File: config.mk
export PLATFORM = asap7
export DESIGN_NAME = multi_square_wave_gen
export DESIGN_NICKNAME = d
export VERILOG_FILES = /design/src/rtl/sq_wave_pkg.sv /design/src/rtl/sq_wave_channel.sv /design/src/rtl/multi_square_wave_gen.sv
export SDC_FILE = /design/constraint.sdc
export NUM_CORES = 1
export LEC_CHECK = 0
export BUFFER_PORTS_ARGS = -buffer_cell BUFx3_ASAP7_75t_R
export CAP_MARGIN = 30
export CORE_ASPECT_RATIO = 1.4
export CORE_UTILIZATION = 30
export CORNER = WC
export DETAILED_ROUTE_END_ITERATION = 6
export GPL_TIMING_DRIVEN = 0
export PLACE_DENSITY_LB_ADDON = 0.05
export SETUP_SLACK_MARGIN = 50.0
export SYNTH_ARGS = -nofsm -noshare
export SYNTH_HDL_FRONTEND = slang
export SYNTH_HIERARCHICAL = 1
export SYNTH_MINIMUM_KEEP_SIZE = 0
export SYNTH_SLANG_ARGS = --single-unit
File: constraint.sdc
# times in ps, capacitances in fF
create_clock -name clk -period 810 [get_ports clk]
set_clock_uncertainty 20 [all_clocks]
set_input_delay 81 -clock clk [delete_from_list [all_inputs] [get_ports clk]]
set_output_delay 81 -clock clk [all_outputs]
set_load 2 [all_outputs]
File: src/rtl/sq_wave_pkg.sv
// Shared types, widths and first-phase helpers for the multi-channel square-wave generator.
// Latency: n/a (types and pure functions only).
// Backpressure: n/a.
package sq_wave_pkg;

   // Default geometry; the top exposes these as parameters for the port widths
   localparam int SQ_CH       = 4;
   localparam int SQ_N        = 8;
   localparam int SQ_BW       = 8;
   localparam int SQ_PRESCALE = 10;

   typedef enum logic [1:0] {
      IDLE = 2'd0,
      HIGH = 2'd1,
      LOW  = 2'd2
   } sq_state_t;

   // One channel's programming: high ticks, low ticks, periods per burst (0 = run forever)
   typedef struct packed {
      logic [SQ_N-1:0]  m;
      logic [SQ_N-1:0]  n;
      logic [SQ_BW-1:0] burst;
   } ch_cfg_t;

   // Phase a period starts in: HIGH when m is non-zero, otherwise LOW, IDLE when both are zero
   function automatic sq_state_t first_state(input ch_cfg_t c);
      if (c.m != '0)      return HIGH;
      else if (c.n != '0) return LOW;
      else                return IDLE;
   endfunction

   // Tick counter load for the first phase; only ever loads x-1 for a non-zero x, so no wrap
   function automatic logic [SQ_N-1:0] first_cnt(input ch_cfg_t c);
      if (c.m != '0)      return c.m - SQ_N'(1);
      else if (c.n != '0) return c.n - SQ_N'(1);
      else                return '0;
   endfunction

endpackage

File: src/rtl/sq_wave_channel.sv
// One square-wave channel: HIGH/LOW FSM, tick counter, burst counter, double-buffered config.
// Latency: q/busy/period_done are registered, one clk after the tick that changes state.
// Backpressure: pend_vld high while a shadow config waits for the period end; the top stalls writes to it.
module sq_wave_channel
   import sq_wave_pkg::*;
(
   input  logic    clk,
   input  logic    reset,
   input  logic    en,
   input  logic    sync,
   input  logic    tick,
   input  logic    wr_vld,
   input  ch_cfg_t wr_cfg,
   output logic    q,
   output logic    period_done,
   output logic    busy,
   output logic    pend_vld
);

   sq_state_t        state, state_nxt;
   logic [SQ_N-1:0]  cnt, cnt_nxt;
   logic [SQ_BW-1:0] rem, rem_nxt;
   ch_cfg_t          act_cfg, act_nxt;
   ch_cfg_t          pend_cfg, pend_cfg_nxt;
   ch_cfg_t          eff_cfg;
   logic             pend_nxt;
   logic             armed, armed_nxt;
   logic             done_nxt;
   logic             period_end;

   // Config that the next period start will use: a waiting shadow copy wins over the active one
   assign eff_cfg = pend_vld ? pend_cfg : act_cfg;

   // Period end detection: last tick of LOW, or last tick of HIGH when there is no LOW phase
   always_comb begin
      period_end = 1'b0;
      if (en && !sync && tick && (cnt == '0)) begin
         if (state == LOW)                         period_end = 1'b1;
         else if (state == HIGH && act_cfg.n == '0) period_end = 1'b1;
      end
   end

   // Next-state logic; priority is sync > en-drop > tick, and writes always land in the shadow
   always_comb begin
      state_nxt    = state;
      cnt_nxt      = cnt;
      rem_nxt      = rem;
      act_nxt      = act_cfg;
      pend_cfg_nxt = pend_cfg;
      pend_nxt     = pend_vld;
      armed_nxt    = armed;
      done_nxt     = 1'b0;

      if (sync && en) begin
         // Park in IDLE with the latest config; the cleared prescaler launches every
         // enabled channel together on the first tick afterwards
         state_nxt = IDLE;
         cnt_nxt   = '0;
         act_nxt   = eff_cfg;
         pend_nxt  = 1'b0;
         armed_nxt = 1'b1;
      end else if (!en) begin
         // Drop straight to IDLE without a period_done; a waiting shadow survives until IDLE
         state_nxt = IDLE;
         cnt_nxt   = '0;
         armed_nxt = 1'b1;
         if (state == IDLE) begin
            act_nxt  = eff_cfg;
            pend_nxt = 1'b0;
         end
      end else begin
         case (state)
            IDLE: begin
               // Idle channels take a new config immediately; a fresh config re-arms after a burst
               act_nxt  = eff_cfg;
               pend_nxt = 1'b0;
               if (pend_vld) armed_nxt = 1'b1;
               if (tick && (armed || pend_vld)) begin
                  state_nxt = first_state(eff_cfg);
                  cnt_nxt   = first_cnt(eff_cfg);
                  rem_nxt   = eff_cfg.burst;
               end
            end
            HIGH: begin
               if (tick) begin
                  if (cnt != '0) begin
                     cnt_nxt = cnt - SQ_N'(1);
                  end else if (act_cfg.n != '0) begin
                     state_nxt = LOW;
                     cnt_nxt   = act_cfg.n - SQ_N'(1);
                  end
               end
            end
            LOW: begin
               if (tick && cnt != '0) cnt_nxt = cnt - SQ_N'(1);
            end
            default: begin
               state_nxt = IDLE;
               cnt_nxt   = '0;
            end
         endcase

         if (period_end) begin
            done_nxt = 1'b1;
            act_nxt  = eff_cfg;
            pend_nxt = 1'b0;
            if (rem != '0) begin
               // Burst: count down, and stay idle once the last period is out
               rem_nxt = rem - SQ_BW'(1);
               if (rem == SQ_BW'(1)) begin
                  state_nxt = IDLE;
                  cnt_nxt   = '0;
                  armed_nxt = 1'b0;
               end else begin
                  state_nxt = first_state(eff_cfg);
                  cnt_nxt   = first_cnt(eff_cfg);
               end
            end else begin
               // Continuous: restart at once, picking up a burst length if the new config has one
               rem_nxt   = eff_cfg.burst;
               state_nxt = first_state(eff_cfg);
               cnt_nxt   = first_cnt(eff_cfg);
            end
         end
      end

      if (wr_vld) begin
         pend_cfg_nxt = wr_cfg;
         pend_nxt     = 1'b1;
      end
   end

   // State and registered outputs; q/busy come from the next state so they match the state register
   always_ff @(posedge clk) begin
      if (reset) begin
         state       <= IDLE;
         cnt         <= '0;
         rem         <= '0;
         act_cfg     <= '0;
         pend_cfg    <= '0;
         pend_vld    <= 1'b0;
         armed       <= 1'b1;
         q           <= 1'b0;
         busy        <= 1'b0;
         period_done <= 1'b0;
      end else begin
         state       <= state_nxt;
         cnt         <= cnt_nxt;
         rem         <= rem_nxt;
         act_cfg     <= act_nxt;
         pend_cfg    <= pend_cfg_nxt;
         pend_vld    <= pend_nxt;
         armed       <= armed_nxt;
         q           <= (state_nxt == HIGH);
         busy        <= (state_nxt != IDLE);
         period_done <= done_nxt;
      end
   end

endmodule

File: src/rtl/multi_square_wave_gen.sv
// CH-channel programmable square-wave generator with shared prescaler and global sync.
// Latency: outputs registered; a synced channel's first edge appears PRESCALE clks after sync.
// Backpressure: cfg_ready drops while the addressed channel still holds an unapplied shadow config.
module multi_square_wave_gen
   import sq_wave_pkg::*;
#(
   parameter int  CH       = SQ_CH,
   parameter int  N        = SQ_N,
   parameter int  BW       = SQ_BW,
   parameter int  PRESCALE = SQ_PRESCALE,
   localparam int CW       = (CH > 1) ? $clog2(CH) : 1
) (
   input  logic          clk,
   input  logic          reset,
   input  logic [CH-1:0] en,
   input  logic          sync,
   input  logic          cfg_valid,
   output logic          cfg_ready,
   input  logic [CW-1:0] cfg_ch,
   input  logic [N-1:0]  cfg_m,
   input  logic [N-1:0]  cfg_n,
   input  logic [BW-1:0] cfg_burst,
   output logic [CH-1:0] q,
   output logic [CH-1:0] period_done,
   output logic [CH-1:0] busy
);

   localparam int PW = (PRESCALE > 1) ? $clog2(PRESCALE) : 1;

   logic [PW-1:0] pre_cnt;
   logic          tick;
   logic [CH-1:0] pend_vld;
   logic [CH-1:0] wr_vld;
   ch_cfg_t       wr_cfg;

   assign tick   = (pre_cnt == PW'(PRESCALE - 1));
   assign wr_cfg = '{m: cfg_m, n: cfg_n, burst: cfg_burst};

   // Shared prescaler: 0..PRESCALE-1, cleared by sync so all channels see the same tick phase
   always_ff @(posedge clk) begin
      if (reset || sync) pre_cnt <= '0;
      else if (tick)     pre_cnt <= '0;
      else               pre_cnt <= pre_cnt + PW'(1);
   end

   // Ready mux: out-of-range channel numbers are always accepted and simply dropped
   always_comb begin
      cfg_ready = 1'b1;
      for (int i = 0; i < CH; i++) begin
         if (cfg_ch == CW'(i)) cfg_ready = !pend_vld[i];
      end
   end

   for (genvar i = 0; i < CH; i++) begin : g_ch
      assign wr_vld[i] = cfg_valid && cfg_ready && (cfg_ch == CW'(i));

      sq_wave_channel u_ch (
         .clk         (clk),
         .reset       (reset),
         .en          (en[i]),
         .sync        (sync),
         .tick        (tick),
         .wr_vld      (wr_vld[i]),
         .wr_cfg      (wr_cfg),
         .q           (q[i]),
         .period_done (period_done[i]),
         .busy        (busy[i]),
         .pend_vld    (pend_vld[i])
      );
   end

endmodule
# Yosys cells after proc, flatten, opt, wreduce, memory -nomap -nowiden
# Cells that the tools add are included.
word_totals:
  ff_bits: 288
  elab_cells: 411
  output_inout_bits: 13
classes:
  eq_ne: 36
  muxes: 188
  add_sub_neg: 21
  n_reduce_logical: 101
  n_bitwise: 8
ops:
  columns: ["cell", "count"]
  rows:
  - ["two-way mux 24 bit", 20]
  - ["two-way mux 8 bit", 56]
  - ["nonzero test 8 bit", 20]
  - ["subtractor 8 x 1 -> 8 bit (second input constant)", 20]
  - ["one-hot mux 8 bit (3 select lines)", 4]
  - ["two-way mux 2 bit", 44]
  - ["zero test 8 bit", 8]
  - ["two-way mux 1 bit", 60]
  - ["logical AND 1 bit", 33]
  - ["!= test 3 x 2 -> 1 bit (second input constant)", 11]
  - ["equality test 8 x 1 -> 1 bit (second input constant)", 4]
  - ["AND reduction 4 bit", 8]
  - ["one-hot mux 2 bit (3 select lines)", 4]
  - ["nonzero test 2 bit", 12]
  - ["equality test 2 x 1 -> 1 bit (second input constant)", 9]
  - ["!= test 4 x 3 -> 1 bit (second input constant)", 4]
  - ["equality test 2 bit (second input constant)", 6]
  - ["OR reduction 3 bit", 4]
  - ["zero test 2 bit", 5]
  - ["NOT 1 bit", 8]
  - ["zero test 1 bit", 5]
  - ["logical OR 1 bit", 5]
  - ["adder 4 x 1 -> 4 bit (second input constant)", 1]
  - ["equality test 4 bit (second input constant)", 1]
  - ["other kinds (2)", 2]

# Logic depth before layout (Yosys ltp)
# Gate-level depths: netlist of run 1.
depth:
  ltp_word: 10
  mapped_depth: 13
  depth_no_buf: 8

# By module
# Netlist of run 1, hierarchy kept.
by_module_without_submodules:
  columns: ["mod", "instances", "cells_per_inst", "seq_area_each_um2", "area_per_inst_um2"]
  rows:
  - ["sq_wave_channel at g_ch[0].u_ch ...", 2, 568, 20.412, 69.809]
  - ["sq_wave_channel at g_ch[2].u_ch ...", 2, 519, 20.412, 64.808]
  - ["multi_square_wave_gen", 1, 38, 1.166, 4.199]

# Least setup slack after synthesis of run 1
# No wires, ideal clock.
synth_timing:
  path_kind: "flip-flop to flip-flop"
  startpoint: "register pre_cnt[0]"
  endpoint: "register g_ch[0].u_ch/act_cfg[11] in the netlist's numbering"
  period_less_slack_ps: 603.8
  required_time_ps: 763.2
  t_arrival_ps: 556.9
  path_stages_with_launch: 14
  setup_slack_ps: 206.2
  cell_sequence: "DFFHQNx1 BUFx6f INVx1 AND4x1 BUFx3 INVx1 OR4x1 OR3x2 AO21x1 BUFx6f BUFx12f NAND2x1 OA211x2 BUFx6f"
synth_between:
  elab_chain_len: 7
synth_lines:
  columns: ["element", "line", "source"]
  rows:
  - ["start, declared", "multi_square_wave_gen.sv:30", "logic [PW-1:0] pre_cnt;"]
  - ["start signal, assigned", "multi_square_wave_gen.sv:43", "else pre_cnt <= pre_cnt + PW'(1);"]
  - ["equality test 4 bit", "multi_square_wave_gen.sv:36", "assign tick = (pre_cnt == PW'(PRESCALE - 1));"]
  - ["named net tick", "multi_square_wave_gen.sv:31", "logic tick;"]
  - ["logical AND 1 bit (2 in a row)", "sq_wave_channel.sv:37", "if (en && !sync && tick && (cnt == '0)) begin"]
  - ["two-way mux 1 bit", "sq_wave_channel.sv:37", null]
  - ["two-way mux 24 bit", "sq_wave_channel.sv:103", "if (period_end) begin"]
  - ["two-way mux 24 bit", "sq_wave_channel.sv:62", "end else if (!en) begin"]
  - ["two-way mux 24 bit", "sq_wave_channel.sv:54", "if (sync && en) begin"]
  - ["end signal, assigned", "sq_wave_channel.sv:150", "act_cfg <= act_nxt;"]
  - ["end, declared", "sq_wave_channel.sv:23", "ch_cfg_t act_cfg, act_nxt;"]
# The timed path passes the listed nets, and every way through them passes these cells.
# A chain may end at the register's enable or synchronous reset.

# Worst setup path in the final report of run 1
layout_timing:
  startpoint: "register g_ch[2].u_ch.pend_vld"
  endpoint: "output cfg_ready"
layout_between:
  elab_chain_len: 3
layout_lines:
  columns: ["element", "line", "source"]
  rows:
  - ["start, declared", "sq_wave_channel.sv:17", "output logic pend_vld"]
  - ["start signal, assigned", "sq_wave_channel.sv:152", "pend_vld <= pend_nxt;"]
  - ["zero test 1 bit", "multi_square_wave_gen.sv:50", "if (cfg_ch == CW'(i)) cfg_ready = !pend_vld[i];"]
  - ["two-way mux 1 bit (2 in a row)", "multi_square_wave_gen.sv:50", null]
  - ["end, declared", "multi_square_wave_gen.sv:18", "output logic cfg_ready,"]
# No other way between the ends.

==> results of run 1 <==
==> final timing paths <==
path                                             from                               endpoint  cells after the start
setup / recovery     g_ch[2].u_ch/pend_vld$_SDFF_PP0_                              cfg_ready                      8
hold / removal                               cfg_n[0]  g_ch[1].u_ch/pend_cfg[8]$_SDFFE_PP0P_                      3
setup reg to reg                pre_cnt[0]$_SDFF_PP0_    g_ch[0].u_ch/act_cfg[16]$_SDFF_PP0_                     13
hold reg to reg   g_ch[2].u_ch/act_cfg[21]$_SDFF_PP0_    g_ch[2].u_ch/act_cfg[21]$_SDFF_PP0_                      1
==> cells in the mapped netlist (4+ instances only) <==
master	n	area share, %
AND2x2	163	5.2
AND2x4	4	0.21
AND3x1	72	2.3
AND4x1	41	1.5
AND4x2	10	0.43
AND5x1	18	0.77
AO21x1	206	6.6
AO221x1	22	1.2
AO22x1	26	1.2
AO32x1	24	1.0
AO33x2	4	0.21
AOI211x1	8	0.51
AOI21x1	91	3.9
AOI221x1	16	1.2
AOI22x1	6	0.32
BUFx12f	4	0.38
BUFx2	206	5.5
BUFx3	26	0.83
BUFx6f	45	2.4
DFFHQNx1	284	30
INVx1	127	2.0
INVx2	4	0.085
NAND2x1	229	7.3
NAND3x1	4	0.23
NOR2x1	76	2.4
NOR3x1	5	0.29
OA211x2	180	7.7
OA21x2	98	3.7
OA31x2	10	0.80
OA33x2	6	0.32
OAI21x1	13	0.55
OR2x2	28	0.90
OR3x1	38	1.2
OR4x1	22	0.82
OR5x1	4	0.17
XNOR2x2	65	3.8
XOR2x2	10	0.59
==> critical path, stage by stage (launching register included) <==
cell      delay [ps]
DFFHQNx1         111
INVx2             57
BUFx3             63
BUFx2             66
BUFx6f            46
NAND2x1           17
OA211x2           54
AO21x1            43
BUFx3             35
==> per-layer routing <==
layer	track usage, %	up-vias	wire length, um
M4	0.9266	82	267
M1	-	7837	-
M7	0	-	0
M6	0	0	0
M3	19.53	598	4073
M5	1.167	0	116
M2	17.60	11300	2866
==> state kept, by name (all words and copies together), names as in the netlist <==
name and count:
g_ch.u_ch/pend_cfg 96, g_ch.u_ch/pend_vld 4, g_ch.u_ch/rem 32, g_ch.u_ch/period_done 4, g_ch.u_ch/act_cfg 96, g_ch.u_ch/cnt 32, g_ch.u_ch/busy 4, pre_cnt 4
g_ch.u_ch/state 8, g_ch.u_ch/armed 4
==> through the flow <==
step / util, % / power, mW / hold slack, ps / area [sq um]
CTS: 32.64 / 0.8220 / 0.8910 / 296.5
floorplan: - / 0.4907 / 54.51 / 273.4
global placement: 31.61 / 0.5180 / 56.65 / 287.1
global route: 32.65 / 0.8396 / 5.978 / 296.6
detailed placement: 31.61 / 0.5177 / 57.65 / 287.1
finish: 32.65 / 0.8133 / 16.56 / 296.6
==> final cells by class <==
class | count | area share, %
Inverter | 131 | 1.952
Clock buffer | 31 | 2.842
Timing Repair Buffer | 51 | 1.480
Tap cell | 331 | 3.255
Clock inverter | 4 | 0.2114
Sequential cell | 284 | 27.93
Multi-Input combinational cell | 1516 | 53.93
Buffer | 281 | 8.407
==> cells by family after synthesis <==
group / Yosys count
compound gates: 718
xor+xnor: 77
buf+inv: 412
flops: 284
simple gates: 721
==> repair_timing <==
item                                    4_1_cts  5_1_grt
gates resized for setup                       0        2
endpoints found under the hold margin         5        1
hold buffers                                  4        1
endpoints found under the setup margin        0        1
==> power breakdown <==
group          internal [mW]  switching [mW]
combinational         0.0816          0.0688
sequential             0.341          0.0113
clock                  0.175           0.131
==> results.md, run 1 <==
- Outcome: completed
- Kind of critical path: reg -> out
- # DRC: 0
- Number of diodes: 0
- Nets@finish: 2319
- Post-DRT Antenna Nets: 0
- Pwr Density: 2743 mW/mm^2
- Post-CTS Setup Bufs: 0
- Final worst slack: 81.77 ps
- Actual slew at the worst max-slew pin: around 140 ps
- Core area: about 910 sq um
- Dpl cells: 2589
- Layout area overhead: 8.457%
- Area occupied by multi-input gates: 159.9 sq um
- Peak supply drop: 1.380 mV
- Share of cells above drive strength 1: between 40% and 50%
- Tot GR Track Use: 8.232%
- DR pass1 iterations: 4
- Vias/cell: about 7.5
- TritonCTS clock tree: built
- Final Hold Vio Count: 0
- Fillers: between 4k and 5k
- Post-synth net total: 2246
- Post-DP HPWL: between 5000 and 6000 um
- Adder-Cell Fraction of Synth Area: 0%
- TNS Setup: 0 ps
- XOR/XNOR Fraction of Synth Area: roughly 4.5%
- Die area: 0.001038 sq mm
- Max Cap Violations: 0
- Period utilization: 89.91%
- Vias in the first global route: 18.02k
- Register area: between 80 and 90 sq um
- First-pass GRT wire length: 10770 um
- Synth warnings: 36
- Netlist cell types: between 40 and 50
- Die width: between 20 and 30 um
- WL per Instance: 2.786 um
- Post-synthesis compound-gate area fraction: 29.69%
- I/O Buffers: 46
- Worst-path clk slew: around 23 ps
- Htree depth: 1
- WL final: 7324 um
- Critical Path AT: 627 ps
- Highest net fanout along the worst path: 10
- Max Slew Vio Count: 0
- Largest family of logic cells by synthesized area: compound AO/OA/AOI/OAI gates
- CTS Root Cell: BUFx8
- Post-Layout Cell Count: 2629
- Clk sinks: 284
- DR iter-0 viols: between 300 and 400
- Post-synthesis simple-gate area fraction: roughly 24%
- Die height: 37.72 um
- Starting Density: 30.10%
- I/O pin total: 47
- Most frequent cells in the layout: DFFHQNx1, NAND2x1, BUFx2
- Remaining global-route overflow: 0
- CP startpoint kind: flip-flop
- Main flop type after synthesis: DFFHQNx1
- Syn Inst Count: 2212
- Setup violations, final: 0
- Ys async rst share: 0%
- Post-synthesis sequential area ratio: 30.29%
- RSZ-0062 raised after global routing: no
- Tmin final: 728.2 ps
- FF-to-FF setup slack: approximately 110 ps
- Clock tree buffer depth: 3
- Seq cells post-synth: roughly 280
- Final estimated routing congestion in global placement: 0.5789
- Via count: 19.82k
- Setup crit end kind: primary output
- Leak Pwr: 4394 nW
- Data required, critical path: about 700 ps
- Slew HR: 55.89%
- Largest net degree at the start of global routing: 21
- Worst hold path type: in -> reg
- Pre-CTS setup slack: 102.6 ps
- CTS Buf Count: 20
- F_max: 1373 MHz
- Row Count: 132
- Syn avg cell area: 0.1236 sq um
- Worst-Skew Late Latency: 131 ps
- Mapped cell area: 273.4 sq um
- Commonest non-fill, non-tap cell in the layout: DFFHQNx1
(Power assumes the default switching activity.)
==> run 2: changes to the inputs <==
- clock period: 810 -> 670 ps (I/O delays scaled with it)
==> results.md, run 2 (same netlist as run 1, synthesis figures left out) <==
- WL M3: 4138 um (+1.6%)
- Nets@finish: 2370 (+2.2%)
- TritonCTS clock tree: built
- Largest net degree at the start of global routing: 21 (unchanged)
- Leak Pwr: 4500 nW (+2.4%)
- Outcome: completed
- Commonest non-fill, non-tap cell in the layout: DFFHQNx1
- Worst-path clk slew: 23 ps (about the same)
- Pwr Density: 3273 mW/mm^2 (+19%)
- Pre-CTS setup slack: -37.39 ps (-140.0 ps)
- Max Slew Vio Count: 0 (unchanged)
- Reg-to-reg startpoint: pre_cnt[0]$_SDFF_PP0_
- First-pass GRT wire length: 10860 um (+0.80%)
- Number of diodes: 0 (unchanged)
- Kind of critical path: reg -> reg
- Layout area overhead: 10.17%
- Top Registers: g_ch.u_ch/act_cfg x96, g_ch.u_ch/pend_cfg x96
- Starting Density: 30.10% (unchanged)
- Worst Hold Depth: 4 (+1)
- Peak supply drop: 1.671 mV (+21%)
- Remaining global-route overflow: 0 (unchanged)
- I/O Buffers: 46 (unchanged)
- Worst-Skew Late Latency: 131 ps (about the same)
- Post-DRT Antenna Nets: 0 (unchanged)
- Worst hold path type: in -> reg
- # DRC: 0 (unchanged)
- WL per Instance: 2.762 um (-0.87%)
- Slew HR: 56.51% (+0.61 points)
- Vias/cell: 7.472 (-0.89%)
- Clk sinks: 284 (unchanged)
- Critical Path AT: 698 ps (+71 ps)
- DR iter-0 viols: 364 (-3.4%)
- Post-layout power: 0.9859 mW (+21%)
- F_max: 1636 MHz
- Final Hold Vio Count: 0 (unchanged)
- Max Cap Violations: 0 (unchanged)
- CP startpoint: pre_cnt[0]$_SDFF_PP0_
- Actual slew at the worst max-slew pin: 139.2 ps (-1.957 ps)
- Via count: 20.03k (+1.0%)
- Hold path start: cfg_valid
- Period utilization: about nine tenths
- FF-to-FF setup slack: 59 ps (-56 ps)
- Detail Route M4 WL: 264 um (-1.1%)
- DR pass1 iterations: 4 (unchanged)
- CTS Root Cell: BUFx8
- Fillers: 4332 (+0.39%)
- Post-Layout Cell Count: 2680 (+1.9%)
- Reg2reg end: g_ch[0].u_ch/act_cfg[16]$_SDFF_PP0_
- Row Count: 132 (unchanged)
- Setup violations, final: 0 (unchanged)
- Setup crit end kind: flip-flop
- Die area: 0.001038 sq mm (unchanged)
- Final worst slack: 58.75 ps (-23.01 ps)
- Register area: 82.84 sq um (about the same)
- Die width: 27.52 um (unchanged)
- Final estimated routing congestion in global placement: 0.5789 (unchanged)
- Hold-critical path endpoint: g_ch[2].u_ch/pend_vld$_SDFF_PP0_
- WL M2: 2891 um (+0.87%)
- Dpl cells: 2589 (unchanged)
- Area occupied by multi-input gates: 160.0 sq um (about the same)
- CTS Buf Count: 20 (unchanged)
- Most frequent cells in the layout: DFFHQNx1, BUFx2, NAND2x1
- I/O pin total: 47 (unchanged)
- Die height: 37.72 um (unchanged)
- CP startpoint kind: flip-flop
- Core area: 908.4 sq um (unchanged)
- Htree depth: 1 (unchanged)
- Clock tree buffer depth: 3 (unchanged)
- Share of cells above drive strength 1: 43.47% (+1.5 points)
- Vias in the first global route: 18.18k (+0.94%)
- Post-DP HPWL: 5623 um (unchanged)
- Highest net fanout along the worst path: 10 (unchanged)
- Data required, critical path: 757 ps (+48 ps)
- Reg2Reg Depth: 13 (unchanged)
- WL final: 7401 um (+1.1%)
- Tot GR Track Use: 8.308% (+0.076 points)
- RSZ-0062 raised after global routing: yes
- Tmin final: 611.2 ps
[run 2: changes by cell type in the layout (fill, tap and decap cells not counted), sizes merged]
cell  delta
BUF     +51
[run 2: critical path: stages (launching register included)]
cell and delay [ps]:
DFFHQNx1 81, BUFx6f 35, INVx1 12, AND4x1 49, BUFx10 44, INVx5 13, OR4x1 64, OR3x2 69
AO21x1 43, BUFx6f 33, BUFx12f 30, NAND2x1 16, OA211x2 45, BUFx6f 23
[run 2: how the worst max path moves through the flow]
stage / endpoint / cells past startpoint
after floorplan: g_ch[0].u_ch/act_cfg[11]$_SDFF_PP0_ / 13
after global placement: g_ch[3].u_ch/pend_cfg[19]$_SDFFE_PP0P_ / 11
after detailed placement: g_ch[3].u_ch/pend_cfg[19]$_SDFFE_PP0P_ / 11
after CTS: cfg_ready / 7
after global routing: cfg_ready / 8
final: g_ch[0].u_ch/act_cfg[16]$_SDFF_PP0_ / 13
[run 2: cell type report]
cell class                      instances  area share (%)
Buffer                                281           8.470
Clock buffer                           31           2.797
Clock inverter                          4          0.2081
Inverter                              131           1.955
Multi-Input combinational cell       1516           53.13
Sequential cell                       284           27.50
Tap cell                              331           3.204
Timing Repair Buffer                  102           2.739
[run 2: repair_timing]
item	in CTS	in global routing
gates resized for setup	21	20
setup buffers	13	13
endpoints found under the setup margin	200	76
hold buffers	24	6
endpoints found under the hold margin	51	11
pin swaps	2	4
[run 2: per-layer routing]
layer	global-route usage, %	part of all wire (%)
M2	17.67	39
M3	19.76	56
M4	0.9709	3.6
M5	1.171	1.4
M6	0	0
M7	0	0
[run 2: per-stage QoR]
stage	instance area (sq um)	setup TNS, ps	hold slack, ps	utilization [%]
after floorplan	273.4	0	54.51	-
after global routing	301.3	0	3.081	33.16
after detailed placement	287.1	-1471	57.65	31.61
after global placement	287.1	-1421	56.65	31.61
final	301.3	0	10.73	33.16
after CTS	299.3	0	0.06567	32.95
[run 2: report_power, final]
group          switching [mW]  leakage (nW)  internal (mW)
clock                   0.159           189          0.211
sequential             0.0135           739          0.413
combinational          0.0843          3570          0.101
total                   0.257          4500          0.725
==> run 3: changes to the inputs <==
- clock period: 670 -> 581 ps (I/O delays scaled with it)
==> results.md, run 3 (same netlist as run 1, synthesis figures left out) <==
- Outcome: finished with violations
- Violated checks: setup timing
- Post-DRT Antenna Nets: 0 (unchanged)
- Peak supply drop: 1.833 mV (+9.7%)
- Detail Route M4 WL: 268 um (+1.5%)
- Htree depth: 1 (unchanged)
- Number of diodes: 0 (unchanged)
- Final Hold Vio Count: 0 (unchanged)
- First-pass GRT wire length: 11190 um (+3.1%)
- Vias in the first global route: 18.85k (+3.7%)
- Period utilization: 103.0% (+12 points)
- Final Util: 35.35% (+2.2 points)
- CTS Root Cell: BUFx8
- Slew HR: 53.62% (-2.9 points)
- WL per Instance: 2.747 um (-0.54%)
- Die area: 0.001038 sq mm (unchanged)
- Worst hold path type: in -> reg
- Final estimated routing congestion in global placement: 0.5689 (-1.7%)
- Tot GR Track Use: 8.572% (+0.26 points)
- TNS Setup: -324.4 ps (-324.4 ps)
- Kind of critical path: reg -> reg
- Hold WS: 8.645 ps (-2.085 ps)
- Post-layout power: 1.107 mW (+12%)
- Starting Density: 30.10% (unchanged)
- Layout area overhead: 17.45%
- I/O pin total: 47 (unchanged)
- Data required, critical path: 680 ps (-77 ps)
- Post-DP HPWL: 5614 um (-0.17%)
- Leak Pwr: 5177 nW (+15%)
- Clock tree buffer depth: 3 (unchanged)
- Vias/cell: 7.393 (-1.1%)
- Remaining global-route overflow: 0 (unchanged)
- Row Count: 132 (unchanged)
- Core area: 908.4 sq um (unchanged)
- WL M2: 2953 um (+2.1%)
- Die height: 37.72 um (unchanged)
- Worst-path clk slew: 24 ps (about the same)
- Pwr Density: 3447 mW/mm^2 (+5.3%)
- Nets@finish: 2486 (+4.9%)
- WL M3: 4330 um (+4.6%)
- F_max: 1671 MHz (+2.1%)
- Top Registers: g_ch.u_ch/act_cfg x96, g_ch.u_ch/pend_cfg x96
- Tmin final: 598.6 ps (-12.68 ps)
- I/O Buffers: 46 (unchanged)
- Pre-CTS setup slack: -57.87 ps (-20.48 ps)
- Critical Path AT: 697 ps (about the same)
- Via count: 20.66k (+3.1%)
- Max Slew Vio Count: 0 (unchanged)
- Most frequent cells in the layout: DFFHQNx1, BUFx2, AO21x1
- Die width: 27.52 um (unchanged)
- Setup violations, final: 55 (+55)
- Clk sinks: 284 (unchanged)
- CP startpoint kind: flip-flop
- Worst-Skew Late Latency: 129 ps (-2 ps)
- TritonCTS clock tree: built
- DR iter-0 viols: 433 (+19%)
- RSZ-0062 raised after global routing: yes
- # DRC: 0 (unchanged)
- Share of cells above drive strength 1: 48.96% (+5.5 points)
- WL final: 7674 um (+3.7%)
- Highest net fanout along the worst path: 8 (-2)
- Largest net degree at the start of global routing: 22 (+4.8%)
- Final worst slack: -17.57 ps (-76.32 ps)
- Max Cap Violations: 0 (unchanged)
- DR pass1 iterations: 4 (unchanged)
- CTS Buf Count: 19 (-5.0%)
- Commonest non-fill, non-tap cell in the layout: DFFHQNx1
- Actual slew at the worst max-slew pin: 148.4 ps (+9.242 ps)
- Setup crit end kind: flip-flop
run 3: stage by stage:
step | instances | area [sq um]
floorplan | 2212 | 275.2
finish | 2794 | 321.1
detailed placement | 2589 | 288.9
CTS | 2750 | 314.2
global placement | 2589 | 288.9
global route | 2794 | 321.1
run 3: what timing repair did:
action	in CTS	in global routing
hold buffers	33	0
setup endpoints to repair	268	224
gates cloned	15	3
pin swaps	96	83
setup buffers	81	41
gates resized for setup	207	78
hold endpoints to repair	112	0
run 3: layout make-up:
cell class / instances / area, sq um
fillers: 4414 / 587.3
clock buffers: 28 / 7.261
multi-input cells: 1516 / 164.1
plain buffers: 281 / 28.94
inverters: 131 / 6.094
flip-flops and latches: 284 / 82.83
clock inverters: 4 / 0.3937
well taps: 331 / 9.652
repair buffers: 219 / 21.91
run 3: power breakdown:
| part | switching (mW) | leakage [nW] | internal [mW] |
|---|---|---|---|
| clock network | 0.175 | 161 | 0.207 |
| logic | 0.101 | 4280 | 0.126 |
| registers | 0.0159 | 738 | 0.476 |
run 3: path summary, 6_finish.rpt:
path                                                          start                                  end  slack (ps)  cells after the start
worst min register to register  g_ch[3].u_ch/act_cfg[21]$_SDFF_PP0_  g_ch[3].u_ch/act_cfg[21]$_SDFF_PP0_          60                      1
worst max register to register                pre_cnt[0]$_SDFF_PP0_     g_ch[3].u_ch/rem[5]$_SDFFE_PP0P_         -18                     14
worst max-delay path                          pre_cnt[0]$_SDFF_PP0_     g_ch[3].u_ch/rem[5]$_SDFFE_PP0P_         -18                     14
worst min-delay path                                          en[1]   g_ch[1].u_ch/act_cfg[6]$_SDFF_PP0_           9                      5
run 3: worst max-delay path, stage by stage, from the launching register on:
cell and delay [ps]:
DFFHQNx1 81, BUFx6f 33, INVx2 9, AND4x2 59, BUFx12f 37, BUFx12f 26
AND5x2 60, OA211x2 43, BUFx6f 28, AND2x4 32, BUFx12f 28, OAI21x1 13
AO21x1 34, OA211x2 55, BUFx6f 27
run 3: routing by layer:
layer | up-vias | part of all wire (%) | track usage (%)
M7 | - | 0 | 0
M5 | 0 | 1.6 | 1.217
M1 | 8168 | - | -
M2 | 11750 | 38 | 17.97
M3 | 657 | 56 | 20.71
M4 | 81 | 3.5 | 0.8675
M6 | 0 | 0 | 0
